`src/rtl/mem_stage_pkg.sv`:
```
// mem_stage_pkg: execute->memory bundle, load/store funct3 encodings and the
// memory-stage FSM state enum.
package mem_stage_pkg;

  typedef struct packed {
    logic [31:0] opr_res;
    logic [31:0] rs2_data;
    logic [4:0]  rd;
    logic [2:0]  funct3;
    logic        mem_rd;
    logic        mem_wr;
    logic        rf_en;
    logic [1:0]  wb_sel;
  } mem_stage_in_t;

  localparam logic [2:0] LB  = 3'b000;
  localparam logic [2:0] LH  = 3'b001;
  localparam logic [2:0] LW  = 3'b010;
  localparam logic [2:0] LBU = 3'b100;
  localparam logic [2:0] LHU = 3'b101;
  localparam logic [2:0] SB  = 3'b000;
  localparam logic [2:0] SH  = 3'b001;
  localparam logic [2:0] SW  = 3'b010;

  typedef enum logic [1:0] {
    ST_IDLE = 2'd0,
    ST_REQ  = 2'd1,
    ST_RESP = 2'd2
  } mem_state_e;

endpackage

```
`src/rtl/wb_stage_pkg.sv`:
```
// wb_stage_pkg: bundle handed from the memory stage to writeback.
//   opr_res    : ALU result / access address
//   dmem_rdata : formatted load data (0 for non-load instructions)
//   rd         : destination register
//   rf_en      : register-file write enable
//   wb_sel     : writeback source select
package wb_stage_pkg;

  typedef struct packed {
    logic [31:0] opr_res;
    logic [31:0] dmem_rdata;
    logic [4:0]  rd;
    logic        rf_en;
    logic [1:0]  wb_sel;
  } wb_stage_in_t;

endpackage

```
`src/rtl/lsu_align.sv`:
```
// lsu_align: combinational lane handling for data memory accesses.
//   funct3    in  : access size / signedness
//   is_load   in  : 1 = load (byte enables forced to all lanes)
//   addr_lo   in  : address bits [1:0]
//   rs2_data  in  : store data
//   rdata     in  : aligned word returned by memory
//   be        out : byte enables
//   wdata     out : lane-replicated store data
//   load_data out : extracted and sign/zero-extended load data
// Misaligned halfwords use addr_lo[1] only; words ignore addr_lo.
module lsu_align
  import mem_stage_pkg::*;
(
  input  logic [2:0]  funct3,
  input  logic        is_load,
  input  logic [1:0]  addr_lo,
  input  logic [31:0] rs2_data,
  input  logic [31:0] rdata,
  output logic [3:0]  be,
  output logic [31:0] wdata,
  output logic [31:0] load_data
);

  logic [7:0]  byte_sel;
  logic [15:0] half_sel;

  always_comb begin
    byte_sel = rdata[{addr_lo, 3'b000} +: 8];
    half_sel = addr_lo[1] ? rdata[31:16] : rdata[15:0];

    case (funct3)
      LB:      load_data = {{24{byte_sel[7]}}, byte_sel};
      LBU:     load_data = {24'h0, byte_sel};
      LH:      load_data = {{16{half_sel[15]}}, half_sel};
      LHU:     load_data = {16'h0, half_sel};
      default: load_data = rdata;
    endcase

    case (funct3[1:0])
      2'b00: begin
        wdata = {4{rs2_data[7:0]}};
        be    = 4'b0001 << addr_lo;
      end
      2'b01: begin
        wdata = {2{rs2_data[15:0]}};
        be    = 4'b0011 << {addr_lo[1], 1'b0};
      end
      default: begin
        wdata = rs2_data;
        be    = 4'hF;
      end
    endcase

    if (is_load) be = 4'hF;
  end

endmodule

```
`src/rtl/mem_stage.sv`:
```
// mem_stage: memory-access stage of the RV32I pipeline.
// Issues loads/stores over a req/gnt/rvalid handshake, stalls upstream while an
// access is outstanding, and registers the writeback bundle.
//   clk, rst                         : clock, synchronous active-high reset
//   mem_in_valid, mem_in             : instruction from execute
//   mem_stall                        : upstream must hold mem_in while high
//   dmem_req/we/addr/be/wdata        : data-memory request
//   dmem_gnt, dmem_rvalid, dmem_rdata: data-memory grant and response
//   wb_valid, wb_out                 : registered writeback bundle
//   misalign_exc, misalign_addr      : misalignment trap (MEM_MISALIGN_TRAP_EN)
// Build option MEM_MISALIGN_TRAP_EN: when defined, misaligned halfword/word
// accesses are not issued and instead complete immediately with a trap pulse.
//
// state   | meaning
// ST_IDLE | ready for a new instruction; memory ops request combinationally
// ST_REQ  | request outstanding, waiting for dmem_gnt
// ST_RESP | load granted, waiting for dmem_rvalid
module mem_stage
  import mem_stage_pkg::*;
  import wb_stage_pkg::*;
(
  input  logic          clk,
  input  logic          rst,
  input  logic          mem_in_valid,
  input  mem_stage_in_t mem_in,
  output logic          mem_stall,
  output logic          dmem_req,
  output logic          dmem_we,
  output logic [31:0]   dmem_addr,
  output logic [3:0]    dmem_be,
  output logic [31:0]   dmem_wdata,
  input  logic          dmem_gnt,
  input  logic          dmem_rvalid,
  input  logic [31:0]   dmem_rdata,
  output logic          wb_valid,
  output wb_stage_in_t  wb_out
`ifdef MEM_MISALIGN_TRAP_EN
  ,
  output logic          misalign_exc,
  output logic [31:0]   misalign_addr
`endif
);

  mem_state_e   state_q, state_d;
  logic         mem_op;
  logic         is_load;
  logic         misalign;
  logic         complete;
  logic         load_cap;
  logic [31:0]  load_data;
  wb_stage_in_t wb_d;

  assign mem_op  = mem_in_valid & (mem_in.mem_rd | mem_in.mem_wr);
  assign is_load = mem_in.mem_rd;

`ifdef MEM_MISALIGN_TRAP_EN
  always_comb begin
    misalign = 1'b0;
    if (mem_op) begin
      case (mem_in.funct3[1:0])
        2'b01:   misalign = mem_in.opr_res[0];
        2'b10:   misalign = |mem_in.opr_res[1:0];
        default: misalign = 1'b0;
      endcase
    end
  end
`else
  assign misalign = 1'b0;
`endif

  lsu_align u_lsu_align (
    .funct3    (mem_in.funct3),
    .is_load   (is_load),
    .addr_lo   (mem_in.opr_res[1:0]),
    .rs2_data  (mem_in.rs2_data),
    .rdata     (dmem_rdata),
    .be        (dmem_be),
    .wdata     (dmem_wdata),
    .load_data (load_data)
  );

  // Upstream holds mem_in stable during a stall, so address/data can be
  // driven straight from it in every state.
  assign dmem_addr = {mem_in.opr_res[31:2], 2'b00};
  assign dmem_we   = mem_in.mem_wr & ~is_load;

  always_ff @(posedge clk) begin
    if (rst) state_q <= ST_IDLE;
    else     state_q <= state_d;
  end

  always_comb begin
    state_d  = state_q;
    dmem_req = 1'b0;
    complete = 1'b0;
    load_cap = 1'b0;
    case (state_q)
      ST_IDLE: begin
        if (mem_in_valid) begin
          if (!mem_op || misalign) begin
            complete = 1'b1;
          end else begin
            dmem_req = 1'b1;
            if (dmem_gnt) begin
              if (is_load) state_d  = ST_RESP;
              else         complete = 1'b1;
            end else begin
              state_d = ST_REQ;
            end
          end
        end
      end
      ST_REQ: begin
        dmem_req = 1'b1;
        if (dmem_gnt) begin
          if (is_load) begin
            state_d = ST_RESP;
          end else begin
            complete = 1'b1;
            state_d  = ST_IDLE;
          end
        end
      end
      ST_RESP: begin
        if (dmem_rvalid) begin
          complete = 1'b1;
          load_cap = 1'b1;
          state_d  = ST_IDLE;
        end
      end
      default: state_d = ST_IDLE;
    endcase
    // A request must not escape while the stage is being reset.
    if (rst) dmem_req = 1'b0;
    mem_stall = ~complete & (mem_op | (state_q != ST_IDLE));
  end

  always_comb begin
    wb_d.opr_res    = mem_in.opr_res;
    wb_d.dmem_rdata = load_cap ? load_data : 32'h0;
    wb_d.rd         = mem_in.rd;
    wb_d.rf_en      = mem_in.rf_en & ~misalign;
    wb_d.wb_sel     = mem_in.wb_sel;
  end

  always_ff @(posedge clk) begin
    if (rst) begin
      wb_valid <= 1'b0;
      wb_out   <= '0;
    end else begin
      wb_valid <= complete;
      if (complete) wb_out <= wb_d;
    end
  end

`ifdef MEM_MISALIGN_TRAP_EN
  always_ff @(posedge clk) begin
    if (rst) begin
      misalign_exc  <= 1'b0;
      misalign_addr <= 32'h0;
    end else begin
      misalign_exc <= complete & misalign;
      if (complete & misalign) misalign_addr <= mem_in.opr_res;
    end
  end
`endif

endmodule

```
`config.mk`:
```
export PLATFORM = asap7
export DESIGN_NAME = mem_stage
export DESIGN_NICKNAME = d
export VERILOG_FILES = /design/src/rtl/mem_stage_pkg.sv /design/src/rtl/wb_stage_pkg.sv /design/src/rtl/lsu_align.sv /design/src/rtl/mem_stage.sv
export SDC_FILE = /design/constraint.sdc
export NUM_CORES = 1
export LEC_CHECK = 0
export ABC_AREA = 1
export BUFFER_PORTS_ARGS = -buffer_cell BUFx2_ASAP7_75t_R
export CAP_MARGIN = 25
export CORE_MARGIN = 1.2
export CORE_UTILIZATION = 50
export CORNER = TC
export CTS_CLUSTER_DIAMETER = 10
export CTS_CLUSTER_SIZE = 24
export DETAILED_ROUTE_END_ITERATION = 16
export GPL_TIMING_DRIVEN = 0
export PLACE_DENSITY = 0.83
export SYNTH_ARGS = -nofsm -noshare
export SYNTH_HDL_FRONTEND = slang
export SYNTH_SLANG_ARGS = --single-unit
```
`constraint.sdc`:
```
# times in ps, capacitances in fF
create_clock -name clk -period 290 [get_ports clk]
set_clock_uncertainty 5 [all_clocks]
set_input_delay 43.5 -clock clk [delete_from_list [all_inputs] [get_ports clk]]
set_output_delay 43.5 -clock clk [all_outputs]
set_load 1 [all_outputs]
```
==> results.md, run 1 <==
* Run status: complete, but fails checks
* Failing checks: setup timing
* Post-detail-place hpwl at between 1500 and 2000 µm
* Nets at about 1100
* CTS Root Buffer Type: BUFx4
* Max Fclk at between 3 and 4 GHz
* Row cnt at between 40 and 50
* Final setup margin at -3.787 ps
* Sequential cell area fraction in the yosys report at 0.2950
* Sw frac at 0.3179
* P_int at between 500 and 600 µW
* CP peak stage delay at just under 60 ps
* Initial Util at 0.5158
* Sequential share of power at 0.408
* Period utilization at 1.013
* Syn_area_per_cell at 0.1165 µm²
* Top cells by area, synth: DFFHQNx1, OAI21x1, AOI21x1
* Die H at 14.58 µm
* H-tree depth at 3
* Die ar. at 212.4 µm²
* NetSw at 261.4 µW
* Hold crit path type: in -> reg
* Vias/cell at 6.190
* Synth Flop Type: DFFHQNx1
* Area of the multi-input gates at between 40 and 50 µm²
* Clock power share at 0.275
* Number of synthesized register bits at 75
* Share of layout cells above drive strength 1 at 0.4821
* Count of cell types in the netlist at 23
* Horiz. Die Dim at around 15 µm
* CORE AREA at between 100 and 150 µm²
* First-pass GRT wire length at 3080 µm
* Share of the synthesized area in the top cell type at 0.2950
* Final Setup Violations at 1
* TritonCTS buffer count at 9
* Tot Pwr at 822.1 µW
* Crit path cell chain: INVx1 > OR3x1 > OA21x2 > NAND2x2 > NOR2x1 > BUFx3
* Pins Over Slew Limit at 0
* WP data arrival at between 200 and 250 ps
* Worst VDD drop at between 0.003 and 0.004 V
* CTS tree: done
* Cells after Synth at roughly 640
* Slew Limit Headroom at 0.6941
* Largest net degree at the start of global routing at 14
* Initial DRT Pass Iterations at 4
* Asr flop ratio synth at 0
* DRT iter0 DRCs at 82
* Layout area overhead at 35.96%
* Netlist Area Pre-Place at between 70 and 80 µm²
* Fillers at between 800 and 900
* Grt ovf at 0
* Unrepaired setup endpoints after global routing: true
* Endpoint class of the critical path: primary output
* Worst-Skew Late Latency at 64 ps
* Leakage power at approximately 90 nW
* Post-DRT Antenna Nets at 0
* Post-synth top area cell: DFFHQNx1
* Final min period at roughly 300 ps
* Final GP Congestion at roughly 0.57
* Final Hold Viols at 0
* Req. time, crit path at roughly 240 ps
* Sum Neg Setup Slack at -3.787 ps
* Design area at approximately 100 µm²
* Post-synth top cells: INVx1, BUFx2, DFFHQNx1, OAI21x1, AOI21x1
* # IOs at between 200 and 300
* CTS clk-pin slew, worst paths at approximately 26 ps
* MaxCap Viol Count at 0
* DR WL/cell at between 1.5 and 2 µm
* Pwr/cell area at between 8000 and 9000 nW/µm²
* Yosys warns at 1
* Top delay family on crit path: simple AND/OR/NAND/NOR gates
* Crit path buffers/inverters at 2
* Slowest CP cell: DFFHQNx1
* Placed inst area at 95.18 µm²
* Worst Tran Pin Value at between 90 and 100 ps
* Clock Sinks at 75
* Antenna diode count at 0
* Vias in the first global route at 6174
* Vias at 6438
* Count leader, synth: INVx1
* Maximum fanout along the worst path at 3
* Clock Path Buffers at 2
* Setup CP Type: reg -> out
* Startpoint Class: flip-flop
* Total Routing Usage GR at 0.1139
* IO buf count at roughly 250
* Comb pwr share at 0.317
* Residual DRC at 0
* Total length of routed wires at just over 2000 µm
* Register Area at 21.87 µm²
per-stage QoR:
stage / cells / setup slack [ps] / utilization / hold slack, ps
2_1_floorplan: 637 / 16.80 / - / 43.72
3_3_place_gp: 978 / -24.28 / 0.6623 / 61.99
3_5_place_dp: 978 / -25.61 / 0.6623 / 62.55
4_1_cts: 1038 / -21.33 / 0.7004 / 6.319
5_1_grt: 1040 / -17.14 / 0.7013 / 6.220
6_report: 1040 / -3.787 / 0.7013 / 8.597
layout make-up:
class	count	share of cell area
inverters	104	0.04572
repair buffers	302	0.2201
clock inverters	3	0.003328
multi-input cells	372	0.4093
plain buffers	82	0.06250
clock buffers	12	0.01577
tie cells	2	0.0008681
flip-flops and latches	75	0.2170
well taps	88	0.02546
power groups by stage:
stage               clock network, mW  logic (mW)  registers (mW)
finish                          0.226       0.261           0.335
global route                    0.237       0.274           0.336
CTS                             0.228       0.261           0.336
detailed placement                  0       0.247           0.349
global placement                    0       0.246           0.349
floorplan                           0       0.158           0.348
registers in the layout (all words and copies together) (netlist names):
| signal | count |
|---|---|
| wb_out | 72 |
| wb_valid | 1 |
| state_q | 2 |
metal layers:
layer	GRT usage	vias to the layer above	wire length [µm]
M5	0.03789	0	108
M2	0.2335	3248	690
M7	0	-	0
M3	0.2210	455	904
M6	0	0	0
M1	-	2631	-
M4	0.06574	104	318
tightest hold or removal path: stages:
cell and delay (ps):
BUFx2 15, BUFx2 18, AOI21x1 8, NOR2x1 10
worst paths after layout:
check	start	endpoint	slack, ps	cells after the start
worst max-delay path	state_q[0]	mem_stall	-4	6
worst min-delay path	mem_in[2]	wb_out[2]	9	4
worst max register to register	state_q[0]	wb_out[29]	9	8
worst min register to register	wb_out[2]	wb_out[2]	62	3
layout by cell type (no fill, tap or decap), types with 2 or more instances in the layout:
cell / Yosys / final
AND3x1: 9 / 9
NAND2x2: 4 / 4
NAND3x1: 33 / 32
OAI22x1: 15 / 15
BUFx3: 3 / 14
OR3x1: 2 / 2
BUFx6f: 2 / 2
DFFHQNx1: 75 / 75
BUFx2: 75 / 365
INVx1: 103 / 103
AOI21x1: 74 / 74
INVx5: 1 / 2
AO221x1: 8 / 8
OAI21x1: 75 / 75
NOR2x1: 48 / 48
OA21x2: 10 / 10
TIELOx1: 1 / 2
BUFx4: 0 / 9
INVx6: 0 / 2
BUFx4f: 4 / 5
AO21x1: 28 / 28
NAND2x1: 20 / 20
AND2x2: 44 / 44
cell families after synthesis:
group | Yosys count | synth area share
simple gates | 161 | 0.2258
other cells | 1 | 0.0005901
compound gates | 211 | 0.3289
flops | 75 | 0.2950
buf+inv | 188 | 0.1497
what timing repair did:
item | CTS | global route
pin swaps | 3 | 2
setup endpoints to repair | 1 | 1
endpoints found under the hold margin | 41 | 0
hold buffers | 39 | 0
resized for setup | 3 | 1
setup buffers | 7 | 3
(Power assumes the default switching activity.)
==> inputs of run 2 (changes only) <==
--- a/config.mk
+++ b/config.mk
@@ -16,6 +16,7 @@
 export DETAILED_ROUTE_END_ITERATION = 16
 export GPL_TIMING_DRIVEN = 0
 export PLACE_DENSITY = 0.83
+export SKIP_LAST_GASP = 1
 export SYNTH_ARGS = -nofsm -noshare
 export SYNTH_HDL_FRONTEND = slang
 export SYNTH_SLANG_ARGS = --single-unit
==> run 2 against run 1 <==
Effect of this change:
- the run still ends with setup timing unresolved
- sequential cell count did not move
- non-clock buffer count did not move
- hold slack did not move
- critical path depth did not move
- critical endpoint unchanged
- largest cell class unchanged
==> results.md, run 2 (synthesized netlist as in run 1, its figures left out) <==
* Total Routing Usage GR at 0.1139 (unchanged)
* Post-DRT Antenna Nets at 0 (unchanged)
* Hold crit path type: in -> reg
* Worst VDD drop at 0.003130 V (unchanged)
* Slew Limit Headroom at 0.6941 (unchanged)
* Slowest CP cell: DFFHQNx1
* Period utilization at 1.013 (unchanged)
* Max Fclk at 3.404 GHz (unchanged)
* Die H at 14.58 µm (unchanged)
* Max FFs per register at 72 (unchanged)
* Final GP Congestion at 0.5715 (unchanged)
* CORE AREA at 143.7 µm² (unchanged)
* Horiz. Die Dim at 14.58 µm (unchanged)
* WP data arrival at 245 ps (about the same)
* Antenna diode count at 0 (unchanged)
* Final min period at 293.8 ps (unchanged)
* Setup CP Type: reg -> out
* IO buf count at 253 (unchanged)
* Row cnt at 44 (unchanged)
* Crit path cell chain: INVx1 > OR3x1 > OA21x2 > NAND2x2 > NOR2x1 > BUFx3
* Startpoint Class: flip-flop
* Placed inst area at 95.18 µm² (unchanged)
* Die ar. at 212.4 µm² (unchanged)
* Leakage power at 89.65 nW (about the same)
* Clock Sinks at 75 (unchanged)
* Final Setup Violations at 1 (unchanged)
* DR WL M3 at 904 µm (unchanged)
* Unrepaired setup endpoints after global routing: true
* Clock Path Buffers at 2 (unchanged)
* DRT iter0 DRCs at 82 (unchanged)
* H-tree depth at 3 (unchanged)
* Failing checks: setup timing
* Total length of routed wires at 2022 µm (unchanged)
* CTS Root Buffer Type: BUFx4
* Commonest cells after routing, fill and taps aside: BUFx2, INVx1, OAI21x1, DFFHQNx1, AOI21x1
* Share of layout cells above drive strength 1 at 0.4821 (unchanged)
* Most common cell after layout, fill and taps aside: BUFx2
* Vias in the first global route at 6174 (unchanged)
* Maximum fanout along the worst path at 3 (unchanged)
* Final Hold Viols at 0 (unchanged)
* Largest Register: wb_out
* CTS clk-pin slew, worst paths at 26 ps (about the same)
* Fillers at 801 (-0.12%)
* Register Area at 21.87 µm² (unchanged)
* MaxCap Viol Count at 0 (unchanged)
* M4 wire len at 318 µm (unchanged)
* Worst Tran Pin Value at 97.90 ps (unchanged)
* Pins Over Slew Limit at 0 (unchanged)
* Largest net degree at the start of global routing at 14 (unchanged)
* Initial DRT Pass Iterations at 4 (unchanged)
* Worst-Skew Late Latency at 64 ps (about the same)
* Initial Util at 0.5158 (unchanged)
* Residual DRC at 0 (unchanged)
* Reg2Reg Setup Slack at 4 ps (-5 ps)
* Vias at 6438 (unchanged)
* Final hold slack at 8.597 ps (unchanged)
* # IOs at 258 (unchanged)
* Req. time, crit path at 242 ps (about the same)
* Vias/cell at 6.190 (unchanged)
* DRT M2 WL at 690 µm (unchanged)
* Post-detail-place hpwl at 1614 µm (unchanged)
* CP peak stage delay at 59 ps (about the same)
* Run status: complete, but fails checks
* Pwr/cell area at 8159 nW/µm² (about the same)
* Layout area overhead at 35.94% (about the same)
* Nets at 1062 (unchanged)
* First-pass GRT wire length at 3080 µm (unchanged)
* DR WL/cell at 1.944 µm (unchanged)
* Top Registers: wb_out: 72 flops, state_q: 2 flops, wb_valid: 1 flops
* TritonCTS buffer count at 9 (unchanged)
* Endpoint class of the critical path: primary output
* Final setup margin at -3.787 ps (unchanged)
* Grt ovf at 0 (unchanged)
* Design area at 100.8 µm² (about the same)
* Area of the multi-input gates at 41.25 µm² (unchanged)
* CTS tree: done
run 2: cell count changes in the layout (fill, tap and decap cells not counted):
cell   change
BUFx2      +1
BUFx3      -1
run 2: power breakdown:
group	switching, mW	leakage [nW]	internal, mW	total, mW
logic	0.140	70.5	0.120	0.261
registers	0.00491	16.7	0.330	0.335
clock network	0.116	2.50	0.110	0.226
total	0.261	89.6	0.561	0.822
run 2: layout make-up:
type | count | area share
well taps | 88 | 0.02547
clock buffers | 12 | 0.01577
multi-input cells | 372 | 0.4093
tie cells | 2 | 0.0008682
repair buffers | 302 | 0.2201
inverters | 104 | 0.04572
clock inverters | 3 | 0.003328
flip-flops and latches | 75 | 0.2170
plain buffers | 82 | 0.06236
run 2: path summary, 6_finish.rpt:
| kind | startpoint | end | cells past startpoint |
|---|---|---|---|
| setup reg to reg | state_q[0] | wb_out[15] | 8 |
| hold reg to reg | wb_out[2] | wb_out[2] | 3 |
| setup / recovery | state_q[0] | mem_stall | 6 |
| hold / removal | mem_in[2] | wb_out[2] | 4 |
run 2: stage by stage:
stage | setup slack [ps] | utilization | power (mW) | cells | setup TNS [ps]
2_1_floorplan | 16.80 | - | 0.5069 | 637 | 0
3_3_place_gp | -24.28 | 0.6623 | 0.5946 | 978 | -24.28
3_5_place_dp | -25.61 | 0.6623 | 0.5962 | 978 | -25.61
4_1_cts | -21.33 | 0.7004 | 0.8242 | 1038 | -21.33
5_1_grt | -17.14 | 0.7012 | 0.8467 | 1040 | -55.30
6_report | -3.787 | 0.7012 | 0.8221 | 1040 | -3.787
run 2: repair_timing:
item	in CTS	in global routing
hold buffers	39	0
endpoints found under the setup margin	1	1
hold endpoints to repair	41	0
pin swaps	3	2
setup buffers	7	3
resized for setup	3	0
run 2: per-layer routing:
layer	vias to the layer above	share of wire	GRT usage
M2	3248	0.34	0.2335
M4	104	0.16	0.06574
M5	0	0.053	0.03789
M7	-	0	0
M3	455	0.45	0.2210
M1	2631	-	-
M6	0	0	0
run 2: worst max-delay path, delay by kind of cell, from the launching register on:
kind / cells / cell delay, ps
buffers and inverters: 2 / 34
AOI/OAI and AO/OA: 1 / 25
and+or+nand+nor: 3 / 62
DFF: 1 / 59
==> inputs of run 3 (changes only) <==
--- a/config.mk
+++ b/config.mk
@@ -7,7 +7,7 @@
 export LEC_CHECK = 0
 export ABC_AREA = 1
 export BUFFER_PORTS_ARGS = -buffer_cell BUFx2_ASAP7_75t_R
-export CAP_MARGIN = 25
+export CAP_MARGIN = 20
 export CORE_MARGIN = 1.2
 export CORE_UTILIZATION = 50
 export CORNER = TC
==> constraint.sdc (replaced) <==
# times in ps, capacitances in fF
create_clock -name clk -period 310 [get_ports clk]
set_clock_uncertainty 5 [all_clocks]
set_input_delay 46.5 -clock clk [delete_from_list [all_inputs] [get_ports clk]]
set_output_delay 46.5 -clock clk [all_outputs]
set_load 1 [all_outputs]
==> run 3 against run 2 <==
Effect of this change:
- the flow now finishes without violations
- sequential cell count stayed put
- worst setup slack better by 17 ps
- clock power is 7% lower
- first-iteration DRC count is 27% lower
- sequential share of layout area hardly changed
- utilization is 0.061 points lower
- cell area hardly changed
- hold slack better by 3.5 ps
- critical path type unchanged
- largest power group unchanged
==> results.md, run 3 (synthesized netlist as in run 1, its figures left out) <==
* Req. time, crit path at 259 ps (+17 ps)
* Nets at 1061 (-0.094%)
* Share of layout cells above drive strength 1 at 0.4816 (-0.0005445)
* Clock power share at 0.274 (about the same)
* Die ar. at 212.4 µm² (unchanged)
* Row cnt at 44 (unchanged)
* Worst-Skew Late Latency at 64 ps (about the same)
* M4 wire len at 327 µm (+2.8%)
* Run status: finished, final reports clean
* Horiz. Die Dim at 14.58 µm (unchanged)
* Final GP Congestion at 0.5715 (unchanged)
* DRT M2 WL at 677 µm (-1.9%)
* Endpoint class of the critical path: primary output
* Pwr/cell area at 7629 nW/µm² (-6.5%)
* DR WL/cell at 1.943 µm (about the same)
* Commonest cells after routing, fill and taps aside: BUFx2, INVx1, OAI21x1, DFFHQNx1, AOI21x1
* Sequential share of power at 0.409 (about the same)
* CORE AREA at 143.7 µm² (unchanged)
* WP data arrival at 246 ps (about the same)
* Reg2Reg Setup Slack at 26 ps (+22 ps)
* Die H at 14.58 µm (unchanged)
* Post-DRT Antenna Nets at 0 (unchanged)
* Clock Sinks at 75 (unchanged)
* Hold Path Sink: wb_out[2]
* Grt ovf at 0 (unchanged)
* NetSw at 243.9 µW (-6.7%)
* Hold crit path type: in -> reg
* Startpoint Class: flip-flop
* Layout area overhead at 35.82% (about the same)
* Maximum fanout along the worst path at 3 (unchanged)
* Setup CP Type: reg -> out
* Vias at 6423 (-0.23%)
* Final Setup Violations at 0 (-1)
* Final Hold Viols at 0 (unchanged)
* R2R Path End: wb_out[15]
* # IOs at 258 (unchanged)
* Initial Util at 0.5158 (unchanged)
* Sum Neg Setup Slack at 0 ps (+3.787 ps)
* First-pass GRT wire length at 3080 µm (unchanged)
* Total length of routed wires at 2019 µm (-0.15%)
* Worst VDD drop at 0.002909 V (-7.1%)
* MaxCap Viol Count at 0 (unchanged)
* Comb pwr share at 0.317 (about the same)
* Fillers at 800 (-0.12%)
* Final setup margin at 12.95 ps (+16.74 ps)
* Final Core Density at 0.7006 (about the same)
* Max FFs per register at 72 (unchanged)
* RR Startpoint: state_q[0]
* Final min period at approximately 300 ps
* Vias in the first global route at 6174 (unchanged)
* Setup WS pre-CTS at -11.61 ps (+14.00 ps)
* P_int at 524.0 µW (-6.5%)
* Period utilization at 0.9582
* Slew Limit Headroom at 0.6941 (about the same)
* Placed inst area at 95.18 µm² (unchanged)
* Max Fclk at about 3.4 GHz
* CTS clk-pin slew, worst paths at 26 ps (about the same)
* Placed insts at 978 (unchanged)
* Clock Path Buffers at 2 (unchanged)
* Hold Crit Start: mem_in[2]
* R2R depth at 8 (unchanged)
* Total Routing Usage GR at 0.1139 (unchanged)
* Largest Register: wb_out
* M3 GRT Util at 0.2210 (unchanged)
* Sw frac at 0.3176 (-0.0003824)
* Post-detail-place hpwl at 1614 µm (unchanged)
* M4 usage in global routing at 0.06574 (unchanged)
* IO buf count at 253 (unchanged)
* Antenna diode count at 0 (unchanged)
* GRT busiest layer: M2
* Residual DRC at 0 (unchanged)
* CTS Root Buffer Type: BUFx4
* Worst Tran Pin Value at 97.90 ps (-0.006393 ps)
* Vias/cell at 6.182 (-0.14%)
* Cells on Worst Hold Path at 4 (unchanged)
* Top Registers: wb_out: 72 flops, state_q: 2 flops, wb_valid: 1 flops
* DRT iter0 DRCs at 60 (-27%)
* GR Util M2 at 0.2335 (unchanged)
* Most common cell after layout, fill and taps aside: BUFx2
* Largest net degree at the start of global routing at 14 (unchanged)
* DR WL M3 at 906 µm (+0.22%)
* Pins Over Slew Limit at 0 (unchanged)
* Initial DRT Pass Iterations at 4 (unchanged)
* H-tree depth at 3 (unchanged)
* Final Instance Count excl. Fillers at 1039 (-0.096%)
* Design area at 100.7 µm² (about the same)
* Leakage power at 89.51 nW (-0.15%)
* CTS tree: done
* TritonCTS buffer count at 9 (unchanged)
## run 3: what timing repair did
action | in CTS | in global routing
setup endpoints to repair | 1 | 1
hold endpoints to repair | 41 | 0
hold buffers | 39 | 0
resized for setup | 3 | 0
pin swaps | 3 | 2
cloned | 0 | 0
setup buffers | 7 | 2
## run 3: power by group through the flow
| stage | clock network [mW] | logic (mW) | registers [mW] |
|---|---|---|---|
| floorplan | 0 | 0.148 | 0.326 |
| global route | 0.221 | 0.256 | 0.314 |
| CTS | 0.213 | 0.244 | 0.314 |
| global placement | 0 | 0.230 | 0.326 |
| finish | 0.211 | 0.244 | 0.314 |
| detailed placement | 0 | 0.231 | 0.326 |
## run 3: layout make-up
cell class,instances,area [µm²],share of cell area
tap,88,2.566,0.02549
inverter,104,4.607,0.04576
buffer,82,6.284,0.06242
clock inverter,3,0.3353,0.003331
clock buffer,12,1.589,0.01579
sequential,75,21.87,0.2172
timing repair buffer,301,22.09,0.2194
multi-input combinational,372,41.25,0.4097
tie,2,0.08748,0.0008689
## run 3: through the flow
step | hold slack [ps] | power [mW]
3_3_place_gp | 61.99 | 0.5562
4_1_cts | 9.319 | 0.7710
2_1_floorplan | 46.72 | 0.4742
5_1_grt | 9.219 | 0.7916
3_5_place_dp | 62.55 | 0.5578
6_report | 12.06 | 0.7680
## run 3: worst max-delay path by stage
stage	startpoint	to	slack [ps]	cells past startpoint
after floorplan	state_q[0]	mem_stall	34	7
after global placement	mem_in[4]	mem_stall	-10	8
after detailed placement	mem_in[4]	mem_stall	-12	8
after CTS	state_q[0]	mem_stall	-4	7
after global routing	state_q[0]	mem_stall	-0.6	6
final	state_q[0]	mem_stall	13	6
## run 3: worst max-delay path, cell delays in order, from the launching register on
cell and delay, ps:
DFFHQNx1 58, INVx1 16, OR3x1 33, OA21x2 26
NAND2x2 17, NOR2x1 12, BUFx3 18
## run 3: layer usage
layer | up-vias | share of wire
M6 | 0 | 0
M3 | 452 | 0.45
M1 | 2629 | -
M4 | 108 | 0.16
M5 | 0 | 0.053
M7 | - | 0
M2 | 3234 | 0.34
